==> src/rtl/cpu_types_pkg.sv <==
// rtl/cpu_types_pkg.sv - shared CPU/memory types
// Contents: word_t    32-bit data/address word
//           ramstate_t RAM handshake state (FREE, BUSY, ACCESS, ERROR)
package cpu_types_pkg;

    typedef logic [31:0] word_t;

    typedef enum logic [1:0] {
        FREE   = 2'd0,
        BUSY   = 2'd1,
        ACCESS = 2'd2,
        ERROR  = 2'd3
    } ramstate_t;

endpackage

==> src/rtl/mem_arbiter.sv <==
// rtl/mem_arbiter.sv - icache/dcache arbiter onto a single-port RAM
// Ports: CLK, nRST            clock (rising edge), async active-low reset
//        iREN, iaddr          icache read request / word address
//        iwait, iload         icache stall (0 on completion) / read data
//        dREN, dWEN           dcache read / write request
//        daddr, dstore        dcache word address / write data
//        dwait, dload         dcache stall (0 on completion) / read data
//        ramREN, ramWEN       RAM read / write strobe
//        ramaddr, ramstore    RAM address / write data
//        ramload, ramstate    RAM read data / handshake state
module mem_arbiter
    import cpu_types_pkg::*;
#(
    parameter int STARVE_MAX = 4
) (
    input  logic      CLK,
    input  logic      nRST,
    input  logic      iREN,
    input  word_t     iaddr,
    output logic      iwait,
    output word_t     iload,
    input  logic      dREN,
    input  logic      dWEN,
    input  word_t     daddr,
    input  word_t     dstore,
    output logic      dwait,
    output word_t     dload,
    output logic      ramREN,
    output logic      ramWEN,
    output word_t     ramaddr,
    output word_t     ramstore,
    input  word_t     ramload,
    input  ramstate_t ramstate
);

    typedef enum logic [1:0] {
        IDLE  = 2'd0,
        DSERV = 2'd1,
        ISERV = 2'd2
    } arb_state_t;

    localparam int CW = (STARVE_MAX < 1) ? 1 : $clog2(STARVE_MAX + 1);
    localparam logic [CW-1:0] STARVE_LIM = CW'(STARVE_MAX);

    arb_state_t    state, state_nxt;
    logic [CW-1:0] starve_cnt, starve_nxt;
    logic          d_req;
    logic          starved;

    assign d_req   = dREN | dWEN;
    assign starved = (starve_cnt == STARVE_LIM) && iREN;

    always_ff @(posedge CLK or negedge nRST) begin
        if (!nRST) begin
            state      <= IDLE;
            starve_cnt <= '0;
        end else begin
            state      <= state_nxt;
            starve_cnt <= starve_nxt;
        end
    end

    // Outputs are purely combinational from state and inputs; since the
    // state register resets asynchronously to IDLE, every output sits at
    // its reset value for as long as nRST is low.
    always_comb begin
        state_nxt  = state;
        starve_nxt = starve_cnt;
        ramREN     = 1'b0;
        ramWEN     = 1'b0;
        ramaddr    = '0;
        ramstore   = '0;
        iwait      = 1'b1;
        dwait      = 1'b1;
        iload      = '0;
        dload      = '0;

        case (state)
            IDLE: begin
                if (d_req && !starved) begin
                    state_nxt = DSERV;
                    if (iREN && (starve_cnt != STARVE_LIM))
                        starve_nxt = starve_cnt + CW'(1);
                end else if (iREN) begin
                    state_nxt  = ISERV;
                    starve_nxt = '0;
                end
                if (!iREN)
                    starve_nxt = '0;
            end

            DSERV: begin
                // A withdrawn request drops the strobes at once and never acks.
                if (!d_req) begin
                    state_nxt = IDLE;
                end else begin
                    ramaddr  = daddr;
                    ramstore = dstore;
                    ramWEN   = dWEN;
                    ramREN   = dREN & ~dWEN;
                    if (ramstate == ACCESS) begin
                        dwait     = 1'b0;
                        dload     = ramload;
                        state_nxt = IDLE;
                    end
                end
            end

            ISERV: begin
                if (!iREN) begin
                    state_nxt = IDLE;
                end else begin
                    ramaddr = iaddr;
                    ramREN  = 1'b1;
                    if (ramstate == ACCESS) begin
                        iwait     = 1'b0;
                        iload     = ramload;
                        state_nxt = IDLE;
                    end
                end
            end

            default: state_nxt = IDLE;
        endcase
    end

endmodule

==> config.mk <==
export PLATFORM = ihp-sg13g2
export DESIGN_NAME = mem_arbiter
export DESIGN_NICKNAME = d
export VERILOG_FILES = /design/src/rtl/cpu_types_pkg.sv /design/src/rtl/mem_arbiter.sv
export SDC_FILE = /design/constraint.sdc
export NUM_CORES = 1
export LEC_CHECK = 0
export ABC_CLOCK_PERIOD_IN_PS = 900
export BUFFER_PORTS_ARGS = -buffer_cell sg13g2_buf_2
export CAP_MARGIN = 20
export CORE_MARGIN = 35
export CORE_UTILIZATION = 29
export CTS_BUF_LIST = sg13g2_buf_16
export CTS_CLUSTER_SIZE = 7
export DETAILED_ROUTE_END_ITERATION = 16
export GPL_ROUTABILITY_DRIVEN = 0
export PLACE_DENSITY = 0.81
export REMOVE_ABC_BUFFERS = 1
export SYNTH_ARGS = -nofsm -noshare
export SYNTH_HDL_FRONTEND = slang
export SYNTH_SLANG_ARGS = --single-unit
==> constraint.sdc <==
create_clock -name CLK -period 0.9 [get_ports CLK]
set_input_delay 0.045 -clock CLK [delete_from_list [all_inputs] [get_ports CLK]]
set_output_delay 0.045 -clock CLK [all_outputs]
set_load 0.01 [all_outputs]
# --- Word-level counts from Yosys, hierarchy flattened ---
# Cells that the tools add are included.
op_classes:
  n_addsub: 1
  n_mul: 0
  div: 0
  magnitude_cmp: 0
  eq_ne: 7
  shift: 0
  muxes: 29
  bitwise: 3
  n_reduce_logical: 6
op_table:
  columns: ["op", "n"]
  rows:
  - ["32-bit 2-to-1 mux", 9]
  - ["32-bit one-hot mux with 2 select lines", 1]
  - ["2-bit 2-to-1 mux", 5]
  - ["1-bit 2-to-1 mux", 9]
  - ["3-bit 2-to-1 mux", 3]
  - ["3-bit inequality test, second input constant", 2]
  - ["2-bit one-hot mux with 3 select lines", 1]
  - ["2-bit equality test, second input constant", 2]
  - ["3-bit by 1-bit adder with 3-bit output, second input constant", 1]
  - ["3-bit equality test, second input constant", 1]
  - ["1-bit logical AND", 3]
  - ["3-bit by 2-bit inequality test with 1-bit output, second input constant", 1]
  - ["2-bit by 1-bit equality test with 1-bit output, second input constant", 1]
  - ["2-bit zero test", 1]
  - ["1-bit one-hot mux with 2 select lines", 1]
  - ["2-bit AND reduction", 1]
  - ["1-bit bitwise AND", 1]
  - ["1-bit zero test", 1]
  - ["1-bit inverter", 1]
  - ["1-bit bitwise OR", 1]
word_totals:
  register_bits: 5
  latch_bits: 0
  ram_bits: 0
  rom_bits: 0
  inputBits: 135
  output_inout_bits: 132
  word_cells: 48
  mem_count: 0

# --- Longest topological paths before layout ---
# Gate-level depths: netlist of the first run.
logic_depth:
  word_depth: 6
  ltp_mapped: 7
  depth_no_buf: 4

# --- Worst setup path after synthesis of the first run ---
# Ideal clock, no wire load.
synth_timing:
  path_kind: "flip-flop to output port"
  startpoint: "register state[0]"
  endpoint: "output port dload[22]"
  arrival_time_ns: 0.804
  required_time_ns: 0.855
  slack_ns: 0.051
  stages_incl_launch_ff: 7
  n_path_buf: 2
  cell_sequence: "dfrbpq_1 > nor2b_2 > nor2b_2 > and2_1 > buf_4 > buf_8 > and2_1"
synth_between:
  elab_chain_len: 2
synth_lines:
  columns: ["item", "line", "rtl"]
  rows:
  - ["from (decl)", "mem_arbiter.sv:45", "arb_state_t state, state_nxt;"]
  - ["from (signal assigned)", "mem_arbiter.sv:58", "state <= state_nxt;"]
  - ["2-bit by 1-bit equality test with 1-bit output", "mem_arbiter.sv:78", "case (state)"]
  - ["32-bit 2-to-1 mux", "mem_arbiter.sv:78", null]
  - ["to (decl)", "mem_arbiter.sv:27", "output word_t dload,"]
# No other way between the ends.

# --- Worst setup path after layout of the first run ---
layout_timing:
  startpoint: "register state[0]"
  endpoint: "output port dload[27]"
# Same word-level chain as after synthesis.

==> results.md, run 1 <==
* P_int at about 0.0028 W
* Post-layout min period at 1080 ps
* Worst hold path class: input port to asynchronous set/reset pin
* Post-Syn Instances at 221
* Critical path required time at 850 ps
* CTS clk-pin slew, worst paths at 20 ps
* First-pass GRT wire length at around 23 mm
* Combinational share of power at 0.754
* CP peak stage delay at around 200 ps
* Clock Power Share at 0.140
* Fraction of layout cells with a size suffix above 1 at 0.595
* Unrepaired setup endpoints after global routing: true
* Seq pwr share at 0.107
* Core Region at around 7300 um2
* DR WL Metal3 at ~11 mm
* Drt first pass iters at 4
* Metal2 WL at just under 8 mm
* Hold buffers post-CTS at 0
* IO Pins at 267
* Top cell type's share of synthesized area at 0.407
* N_taps at 0
* Cell Pwr Density at 750 nW/um2
* Commonest cells in the netlist: and2_1, inv_1, a22oi_1, buf_2, buf_8
* Final Cycle Share at 1.20
* Detailed router's first-iteration violation count at 132
* Violated checks: setup timing
* #FFs+latches synth at 5
* Aggregate global-route resource usage at 0.0932
* Worst Tran Pin Value at 178 ps
* Critical Path, Cell by Cell: nor2b_2, nor2b_2, and2_2, buf_8, and2_1, buf_2
* H-tree Lvls at 1
* CTS tree: done
* Skew-Pair Late Insertion Delay at ~120 ps
* Initial core utilization at 0.308
* Die X at 158 um
* Kind of critical path: flop to output pin
* Placed insts at between 500 and 600
* Top FF cell, synth: dfrbpq_1
* Critical Path Fanout Max at 8
* Remaining DRCs at 0
* Crit path top cell by count: nor2b_2
* Vias in the first global route at roughly 2500
* Final Max Tran Viols at 0
* Syn Area/Cell at roughly 10 um2
* Syn-to-layout area delta at 149%
* Critical path startpoint category: flop
* Post-Syn Area at 2250 um2
* Clock root cell: buf_16
* N_diodes at 0
* Die H at 158 um
* CP endpoint kind: output pin
* Static Leakage at between 150 and 200 nW
* Synth area leaders: and2_1, a22oi_1, dfrbpq_1
* Fin nets at 652
* Cell row count at 22
* Total number of vias at 2423
* Initial antenna violation count at 0
* VDD IR max at just under 8 mV
* Crit path DAT at between 1000 and 1500 ps
* Utilization after layout at 0.768
* Syn. warnings at 1
* Global route total overflow at 0
* Sequential share of the synthesized area at 0.109
* Crit-path slowest cell: and2_2
* Layout Cells excl Fill at a little over 500
* Maxcap violations at 0
* Switching part of the total at 0.339
* Count leader, synth: and2_1
* Max Buffers Root-to-Sink at 2
* Metal4 WL at ~180 um
* F_max at approximately 930 MHz
* IO buf count at between 200 and 300
* CTS Buf Count at 3
* Detail Route Antenna Nets at 0
* Hold Vio Cnt, Final at 0
* Post-route cell area at ~5600 um2
* Full die area at 25000 um2
* Pin count of the biggest net entering global routing at 9
* Top Metal Used: Metal4
* Hold WS at approximately 150 ps
* Post-DP HPWL at 17.1 mm
* Clock Skew at 0.0507 ps
* WL final at between 15 and 20 mm
* Max-fanout violation count at 0
* Drt wl/cell at ~36 um
* Placed Area at between 4000 and 5000 um2
* Clock Sink Count at 5
* Status: finished with violations
* Unique masters post-synth at 20
* Worst Slack Setup Final at -177 ps
* Vias per cell at between 4 and 5
* Net Sw Power at between 0.001 and 0.0015 W
* Rel. slew slack at 0.929
* Area leader, netlist: and2_1
* Final setup violation count at approximately 130
==> critical path, delay by kind of cell (launching register included) <==
| kind | cells | cell delay [ps] |
|---|---|---|
| AND/OR/NAND/NOR | 4 | 520 |
| flip-flops | 1 | 190 |
| buffers and inverters | 2 | 210 |
==> final timing paths <==
check / from / slack [ps] / end / cells after the start
setup / recovery: state[0] / -180 / dload[27] / 6
hold / removal: nRST / 150 / starve_cnt[0] / 1
setup reg to reg: state[0] / 40 / state[0] / 6
hold reg to reg: starve_cnt[1] / 330 / starve_cnt[1] / 2
max in group asynchronous: nRST / 730 / state[0] / 1
min in group CLK: ramstate[0] / 250 / state[0] / 5
==> cells in the final DEF (no fill, tap or decap) <==
master,synthesis,final
buf_2,9,267
and2_1,101,99
inv_1,37,37
a22oi_1,33,33
buf_8,7,17
buf_16,0,15
buf_1,2,13
nor2b_1,5,5
o21ai_1,5,5
dfrbpq_1,5,4
nor2b_2,3,3
nor2_1,2,2
and2_2,0,2
nand2b_1,2,2
a21oi_1,2,2
a21o_1,2,2
inv_4,0,1
nand3b_1,1,1
or2_1,1,1
nand2_1,1,1
nor4_1,1,1
nand4_1,1,1
buf_4,1,1
dfrbpq_2,0,1
==> flip-flops by register name, indices dropped and copies added, names as in the netlist <==
register / cells
starve_cnt: 3
state: 2
==> power groups by stage <==
stage | sequential [W] | clock (W) | combinational, W
finish | 0.000450 | 0.000587 | 0.00317
global route | 0.000459 | 0.000603 | 0.00335
CTS | 0.000447 | 0.000594 | 0.00299
detailed placement | 0.000444 | 0 | 0.00231
global placement | 0.000441 | 0 | 0.00227
floorplan | 0.000437 | 0 | 0.000898
==> cell families (layout without fill, tap and decap cells) <==
group / Yosys count / count (layout) / synth area share
compound gates: 42 / 42 / 0.198
buf+inv: 56 / 351 / 0.212
flops: 5 / 5 / 0.109
simple gates: 118 / 118 / 0.481
==> layout make-up <==
type | instances | area, um2
inverters | 37 | 207
clock inverters | 1 | 5.44
repair buffers | 310 | 3480
clock buffers | 3 | 136
multi-input cells | 160 | 1530
flip-flops and latches | 5 | 247
fillers | 351 | 1700
==> per-layer routing <==
| layer | track usage | up-vias |
|---|---|---|
| Metal3 | 0.193 | 46 |
| Metal1 | - | 1287 |
| Metal2 | 0.177 | 1090 |
| Metal5 | 0 | - |
| Metal4 | 0 | 0 |
==> stage by stage <==
step	worst slack [ps]	TNS, ps	power (W)
finish	-177	-16590	0.00421
global route	-230	-24400	0.00441
CTS	-176	-16560	0.00403
detailed placement	-127	-4500	0.00275
global placement	-71.8	-1900	0.00271
floorplan	-746	-58340	0.00133
==> what timing repair did <==
action	in CTS	in global routing
pin swaps	95	10
setup buffers	4	4
endpoints found under the hold margin	0	0
gates resized for setup	49	12
setup endpoints to repair	131	131
No activity file was read; power rests on OpenSTA's default activity.
==> run 2, diff against run 1 <==
--- a/config.mk
+++ b/config.mk
@@ -11,6 +11,7 @@
 export CORE_MARGIN = 35
 export CORE_UTILIZATION = 29
 export CTS_BUF_LIST = sg13g2_buf_16
+export CTS_CLUSTER_DIAMETER = 150
 export CTS_CLUSTER_SIZE = 7
 export DETAILED_ROUTE_END_ITERATION = 16
 export GPL_ROUTABILITY_DRIVEN = 0
==> constraint.sdc (replaced) <==
create_clock -name CLK -period 0.9 [get_ports CLK]
set_input_delay 0.135 -clock CLK [delete_from_list [all_inputs] [get_ports CLK]]
set_output_delay 0.135 -clock CLK [all_outputs]
set_load 0.01 [all_outputs]
==> run 2 against run 1 <==
The run still ends with setup timing unresolved. Highest routed layer is now Metal5. Design area increased by 1.5%. First-iteration DRC count decreased by 6.8%. Combinational power decreased by 4%. Clock-buffer cell count unchanged. Clock skew about the same.
==> results.md, run 2 (synthesis gave the netlist of run 1 again) <==
* P_int at 0.00267 W (-3.9%)
* Vias in the first global route at 2480 (+1.1%)
* Hold Vio Cnt, Final at 0 (unchanged)
* WL final at 18.7 mm (-0.15%)
* Crit path DAT at 1030 ps (about the same)
* Max reg flops at 3 (unchanged)
* Full die area at 25000 um2 (unchanged)
* Status: finished with violations
* F_max at 859 MHz (-7.4%)
* Total number of vias at 2481 (+2.4%)
* Aggregate global-route resource usage at 0.0922 (-0.000959)
* Initial antenna violation count at 0 (unchanged)
* Clock Skew at 0.433 ps (+0.382 ps)
* Die H at 158 um (unchanged)
* Post-route cell area at 5690 um2 (+1.5%)
* Critical Path, Cell by Cell: nor2b_2, nor2b_2, and2_2, buf_4, and2_1, buf_2
* Drt first pass iters at 4 (unchanged)
* Final Max Tran Viols at 0 (unchanged)
* Reg with most FFs: starve_cnt
* Clock Power Share at 0.145 (+0.005)
* Worst hold path class: input port to asynchronous set/reset pin
* Combinational share of power at 0.744 (-0.010)
* Setup_tns at -27710 ps (-11120 ps)
* Skew-Pair Late Insertion Delay at 120 ps (about the same)
* Global route total overflow at 0 (unchanged)
* Crit path top cell by count: nor2b_2
* Final setup violation count at 131 (+2.3%)
* Detail Route Antenna Nets at 0 (unchanged)
* Final Power at 0.00407 W (-3.3%)
* Maxcap violations at 0 (unchanged)
* Switching part of the total at 0.344 (+0.00458)
* H-tree Lvls at 1 (unchanged)
* Seq pwr share at 0.111 (+0.004)
* Kind of critical path: flop to output pin
* Unrepaired setup endpoints after global routing: true
* Critical path required time at 760 ps (-90 ps)
* Hold buffers post-CTS at 0 (unchanged)
* Cell Pwr Density at 715 nW/um2 (-4.7%)
* Syn-to-layout area delta at 152%
* Critical Path Fanout Max at 8 (unchanged)
* Reg2reg start: state[0]
* Die X at 158 um (unchanged)
* Rel. slew slack at 0.933 (+0.00365)
* Utilization after layout at 0.779 (+0.0114)
* # fillers at 323 (-8.0%)
* Detailed router's first-iteration violation count at 123 (-6.8%)
* Critical path startpoint category: flop
* Worst Tran Pin Value at 169 ps (-9.15 ps)
* Drt wl/cell at 35.7 um (-1.9%)
* Remaining DRCs at 0 (unchanged)
* Worst R2R End: state[0]
* IO buf count at 266 (unchanged)
* Max-fanout violation count at 0 (unchanged)
* Max Buffers Root-to-Sink at 2 (unchanged)
* Vias per cell at 4.73 (+0.64%)
* CTS tree: done
* Worst Slack Setup Final at -264 ps (-86.6 ps)
* Violated checks: setup timing
* Fin nets at 661 (+1.4%)
* Initial core utilization at 0.308 (unchanged)
* Most frequent cells in the layout: buf_2, and2_1, inv_1, a22oi_1, buf_1
* N_taps at 0 (unchanged)
* CP endpoint kind: output pin
* VDD IR max at 7.55 mV (-3.1%)
* Clock Sink Count at 5 (unchanged)
* Core Region at 7300 um2 (unchanged)
* Fraction of layout cells with a size suffix above 1 at 0.589 (-0.00639)
* CP peak stage delay at 190 ps (about the same)
* Commonest non-fill, non-tap cell in the layout: buf_2
* Largest regs: starve_cnt x3, state x2
* Cell row count at 22 (unchanged)
* First-pass GRT wire length at 23.2 mm (-0.46%)
* Reg-to-reg slack, setup at 50 ps (about the same)
* N_diodes at 0 (unchanged)
* Dpl ws at -237 ps (-110 ps)
* Final Cycle Share at 1.29 (+0.0963)
* CTS clk-pin slew, worst paths at 20 ps (about the same)
* Crit-path slowest cell: dfrbpq_2
* R2R cell count at 6 (unchanged)
* Post-DP HPWL at 17.0 mm (-0.30%)
* Placed Area at 4880 um2 (+1.4%)
* Net Sw Power at 0.00140 W (-2.0%)
* Clock root cell: buf_16
* IO Pins at 267 (unchanged)
* Static Leakage at 174 nW (-1.5%)
* CTS Buf Count at 3 (unchanged)
* Post-layout min period at 1160 ps (+86.6 ps)
* Pin count of the biggest net entering global routing at 9 (unchanged)
run 2: layout make-up:
type | count | area (um2) | share of cell area
clock buffer | 3 | 136 | 0.0239
timing repair buffer | 319 | 3570 | 0.627
multi-input combinational | 160 | 1530 | 0.270
clock inverter | 1 | 5.44 | 0.000957
sequential | 5 | 247 | 0.0434
inverter | 37 | 201 | 0.0354
run 2: worst max-delay path: cells and delay by family (launching register included):
family / cells / cell delay, ps
DFF: 1 / 190
buffers and inverters: 2 / 220
and+or+nand+nor: 4 / 500
run 2: worst max-delay path by stage:
stage,startpoint,end
final,state[0],dload[20]
after global routing,state[0],dload[8]
after CTS,state[0],dload[27]
after detailed placement,state[0],dload[19]
after global placement,state[0],dload[19]
after floorplan,state[0],dload[0]
run 2: per-layer routing:
layer,wire length [um],global-route usage,vias to the layer above
Metal1,-,-,1303
Metal5,26,0,-
Metal3,10800,0.192,38
Metal4,90,0,2
Metal2,7830,0.173,1138
run 2: timing repair:
action	4_1_cts	5_1_grt
setup buffers	7	5
resized for setup	41	21
gates cloned	0	0
pin swaps	67	14
endpoints found under the setup margin	131	132
run 2: power groups by stage:
stage	clock (W)	combinational, W	sequential [W]
after floorplan	0	0.000898	0.000437
after global placement	0	0.00232	0.000440
after detailed placement	0	0.00235	0.000447
after CTS	0.000597	0.00294	0.000450
after global routing	0.000609	0.00321	0.000458
final	0.000590	0.00303	0.000451
run 2: stage by stage:
step	hold WS, ps	instances
after global placement	311	512
after floorplan	232	202
after CTS	230	523
after global routing	234	525
final	237	525
after detailed placement	317	512
==> run 3, diff against run 2 <==
--- a/config.mk
+++ b/config.mk
@@ -5,11 +5,12 @@
 export SDC_FILE = /design/constraint.sdc
 export NUM_CORES = 1
 export LEC_CHECK = 0
+export ABC_AREA = 1
 export ABC_CLOCK_PERIOD_IN_PS = 900
 export BUFFER_PORTS_ARGS = -buffer_cell sg13g2_buf_2
 export CAP_MARGIN = 20
 export CORE_MARGIN = 35
-export CORE_UTILIZATION = 29
+export CORE_UTILIZATION = 31
 export CTS_BUF_LIST = sg13g2_buf_16
 export CTS_CLUSTER_DIAMETER = 150
 export CTS_CLUSTER_SIZE = 7
==> run 3 against run 2 <==
The run still ends with setup timing unresolved. Power rose by 1.1%. Clock-buffer cell count unchanged. Synthesized area up 12%. Largest power group unchanged.
==> results.md, run 3 <==
* Clock root cell: buf_16
* Commonest cells in the netlist: inv_1, nand2_1, nor2_1, o21ai_1, nor2b_1
* Critical path required time at 760 ps (about the same)
* N_diodes at 0 (unchanged)
* Skew-Pair Late Insertion Delay at 120 ps (about the same)
* Post-Syn Area at 2520 um2 (+12%)
* Die X at 160 um (+1.3%)
* Area leader, netlist: inv_1
* Metal4 WL at 1.47 mm (+1500%)
* Metal2 WL at 12.4 mm (+59%)
* CTS clk-pin slew, worst paths at 20 ps (about the same)
* Commonest non-fill, non-tap cell in the layout: buf_2
* Initial core utilization at 0.323 (+0.0145)
* Static Leakage at 169 nW (-2.9%)
* Syn. warnings at 1 (unchanged)
* Post-Syn Instances at 286 (+29%)
* CP peak stage delay at 180 ps (about the same)
* Combinational share of power at 0.744 (about the same)
* Drt wl/cell at 37.3 um (+4.7%)
* Syn-to-layout area delta at 155%
* Reg with most FFs: starve_cnt
* CTS tree: done
* Cell Pwr Density at 641 nW/um2 (-10%)
* Remaining DRCs at 0 (unchanged)
* Total number of vias at 3126 (+26%)
* WL final at 22.1 mm (+18%)
* Detail Route Antenna Nets at 0 (unchanged)
* Status: finished with violations
* Syn Area/Cell at 8.81 um2 (-14%)
* # fillers at 322 (-0.31%)
* Final setup violation count at 131 (unchanged)
* Worst R2R End: starve_cnt[2]
* P_int at 0.00246 W (-7.7%)
* Worst path depth at 8 (+2)
* Clock Sink Count at 5 (unchanged)
* Final Max Tran Viols at 0 (unchanged)
* Fraction of layout cells with a size suffix above 1 at 0.685 (+0.0961)
* Critical Path Fanout Max at 8 (unchanged)
* Aggregate global-route resource usage at 0.0993 (+0.00710)
* Crit path top cell by count: buf_2
* Count leader, synth: inv_1
* Global route total overflow at 0 (unchanged)
* Unrepaired setup endpoints after global routing: true
* Switching part of the total at 0.401 (+0.0575)
* Violated checks: setup timing
* First-pass GRT wire length at 26.3 mm (+14%)
* Reg-to-reg slack, setup at 20 ps (-30 ps)
* Hold buffers post-CTS at 0 (unchanged)
* Vias per cell at 5.27 (+12%)
* Top delay family on crit path: buffers and inverters
* Worst Tran Pin Value at 134 ps (-34.8 ps)
* Max Buffers Root-to-Sink at 2 (unchanged)
* Top cell type's share of synthesized area at 0.153 (-0.253)
* Synth area leaders: inv_1, nor2_2, o21ai_1
* R2R cell count at 5 (-1)
* Post-route cell area at 6420 um2 (+13%)
* Final Cycle Share at 1.30 (+0.00362)
* Utilization after layout at 0.822 (+0.0434)
* Initial antenna violation count at 0 (unchanged)
* Largest regs: starve_cnt x3, state x2
* CP endpoint kind: output pin
* Drt first pass iters at 4 (unchanged)
* Worst Slack Setup Final at -267 ps (-3.26 ps)
* Vias in the first global route at 2659 (+7.2%)
* DR WL Metal3 at 8.26 mm (-23%)
* IO buf count at 266 (unchanged)
* Kind of critical path: flop to output pin
* Crit path buffers/inverters at 4 (+2)
* Sequential share of the synthesized area at 0.0972 (-0.0116)
* Critical Path, Cell by Cell: nand2b_2, nor2b_2, buf_2, nand2_2, buf_8, buf_16, nor2_2, buf_2
* H-tree Lvls at 1 (unchanged)
* Crit-path slowest cell: dfrbpq_2
* Die H at 160 um (+1.3%)
* Worst hold path class: input port to asynchronous set/reset pin
* Full die area at 25700 um2 (+2.6%)
* Clock Power Share at 0.145 (about the same)
* Pin count of the biggest net entering global routing at 9 (unchanged)
* Reg2reg start: state[1]
* Detailed router's first-iteration violation count at 302 (+150%)
* Most frequent cells in the layout: buf_2, inv_1, nor2_2, o21ai_1, nor2b_1
* Fin nets at 729 (+10%)
* Worst Setup EP: dload[28]
* CP startpoint: state[1]
* VDD IR max at 6.24 mV (-17%)
* Unique masters post-synth at 20 (unchanged)
* Net Sw Power at 0.00165 W (+18%)
* IO Pins at 267 (unchanged)
* F_max at 857 MHz (-0.28%)
* Post-DP HPWL at 17.5 mm (+2.6%)
* Hold WS at 235 ps (-1.69 ps)
* #FFs+latches synth at 5 (unchanged)
* N_taps at 0 (unchanged)
* Crit path DAT at 1030 ps (about the same)
* Rel. slew slack at 0.946 (+0.0139)
* Max-fanout violation count at 0 (unchanged)
* Core Region at 7800 um2 (+6.8%)
* Hold Vio Cnt, Final at 0 (unchanged)
* Clock Skew at 1.80 ps (+1.37 ps)
* Seq pwr share at 0.111 (about the same)
* Max reg flops at 3 (unchanged)
* Critical path startpoint category: flop
* Post-layout min period at 1170 ps (+3.26 ps)
* Maxcap violations at 0 (unchanged)
* Placed Area at 5110 um2 (+4.7%)
* Top FF cell, synth: dfrbpq_1
* Cell row count at 23 (+4.5%)
* CTS Buf Count at 3 (unchanged)
run 3: cell types whose count changed after synthesis, moves of 27 or more:
cell / change
a22oi_1: -33
and2_1: -101
inv_1: +34
nand2_1: +41
nor2_1: +39
nor2_2: +29
nor2b_1: +27
o21ai_1: +29
run 3: power by group through the flow:
| stage | Clock (W) | Combinational (W) | Sequential (W) |
|---|---|---|---|
| 5_1_grt | 0.000608 | 0.00323 | 0.000463 |
| 3_5_place_dp | 0 | 0.00215 | 0.000447 |
| 2_1_floorplan | 0 | 0.000875 | 0.000434 |
| 3_3_place_gp | 0 | 0.00211 | 0.000443 |
| 6_report | 0.000598 | 0.00306 | 0.000456 |
| 4_1_cts | 0.000599 | 0.00234 | 0.000455 |
run 3: cells by family after synthesis:
logic type,share of synthesized area
XOR/XNOR,0.00576
buffers and inverters,0.240
AND/OR/NAND/NOR,0.527
flip-flops,0.0972
AO/OA/AOI/OAI,0.130
run 3: worst min-delay path by stage:
| stage | cells after the start | from | slack (ps) | endpoint |
|---|---|---|---|---|
| global placement | 2 | starve_cnt[0] | 320 | starve_cnt[0] |
| floorplan | 0 | nRST | 230 | starve_cnt[0] |
| detailed placement | 2 | starve_cnt[2] | 330 | starve_cnt[2] |
| CTS | 1 | nRST | 230 | state[1] |
| global route | 1 | nRST | 240 | state[1] |
| finish | 1 | nRST | 240 | state[1] |
run 3: layer usage:
layer | share of wire | global-route usage
Metal5 | 0 | 0
Metal4 | 0.066 | 0.00119
Metal3 | 0.37 | 0.136
Metal2 | 0.56 | 0.275
run 3: what timing repair did:
item	in CTS	in global routing
resized for setup	73	69
setup buffers	15	4
pin swaps	2	4
endpoints found under the setup margin	131	132
run 3: area by class of cell:
type                            instances  area [um2]  area share
Clock buffer                            3         136      0.0212
Clock inverter                          1        5.44    0.000848
Sequential cell                         5         249      0.0387
Timing Repair Buffer                  320        3730       0.582
Inverter                               72         408      0.0636
Multi-Input combinational cell        192        1890       0.294
run 3: through the flow:
step | TNS [ps] | total power (W) | setup WS (ps) | instances
2_1_floorplan | -77210 | 0.00131 | -742 | 269
6_report | -27250 | 0.00412 | -267 | 593
5_1_grt | -34280 | 0.00430 | -318 | 593
3_5_place_dp | -12910 | 0.00260 | -173 | 575
4_1_cts | -21440 | 0.00340 | -219 | 591
3_3_place_gp | -9050 | 0.00255 | -119 | 575
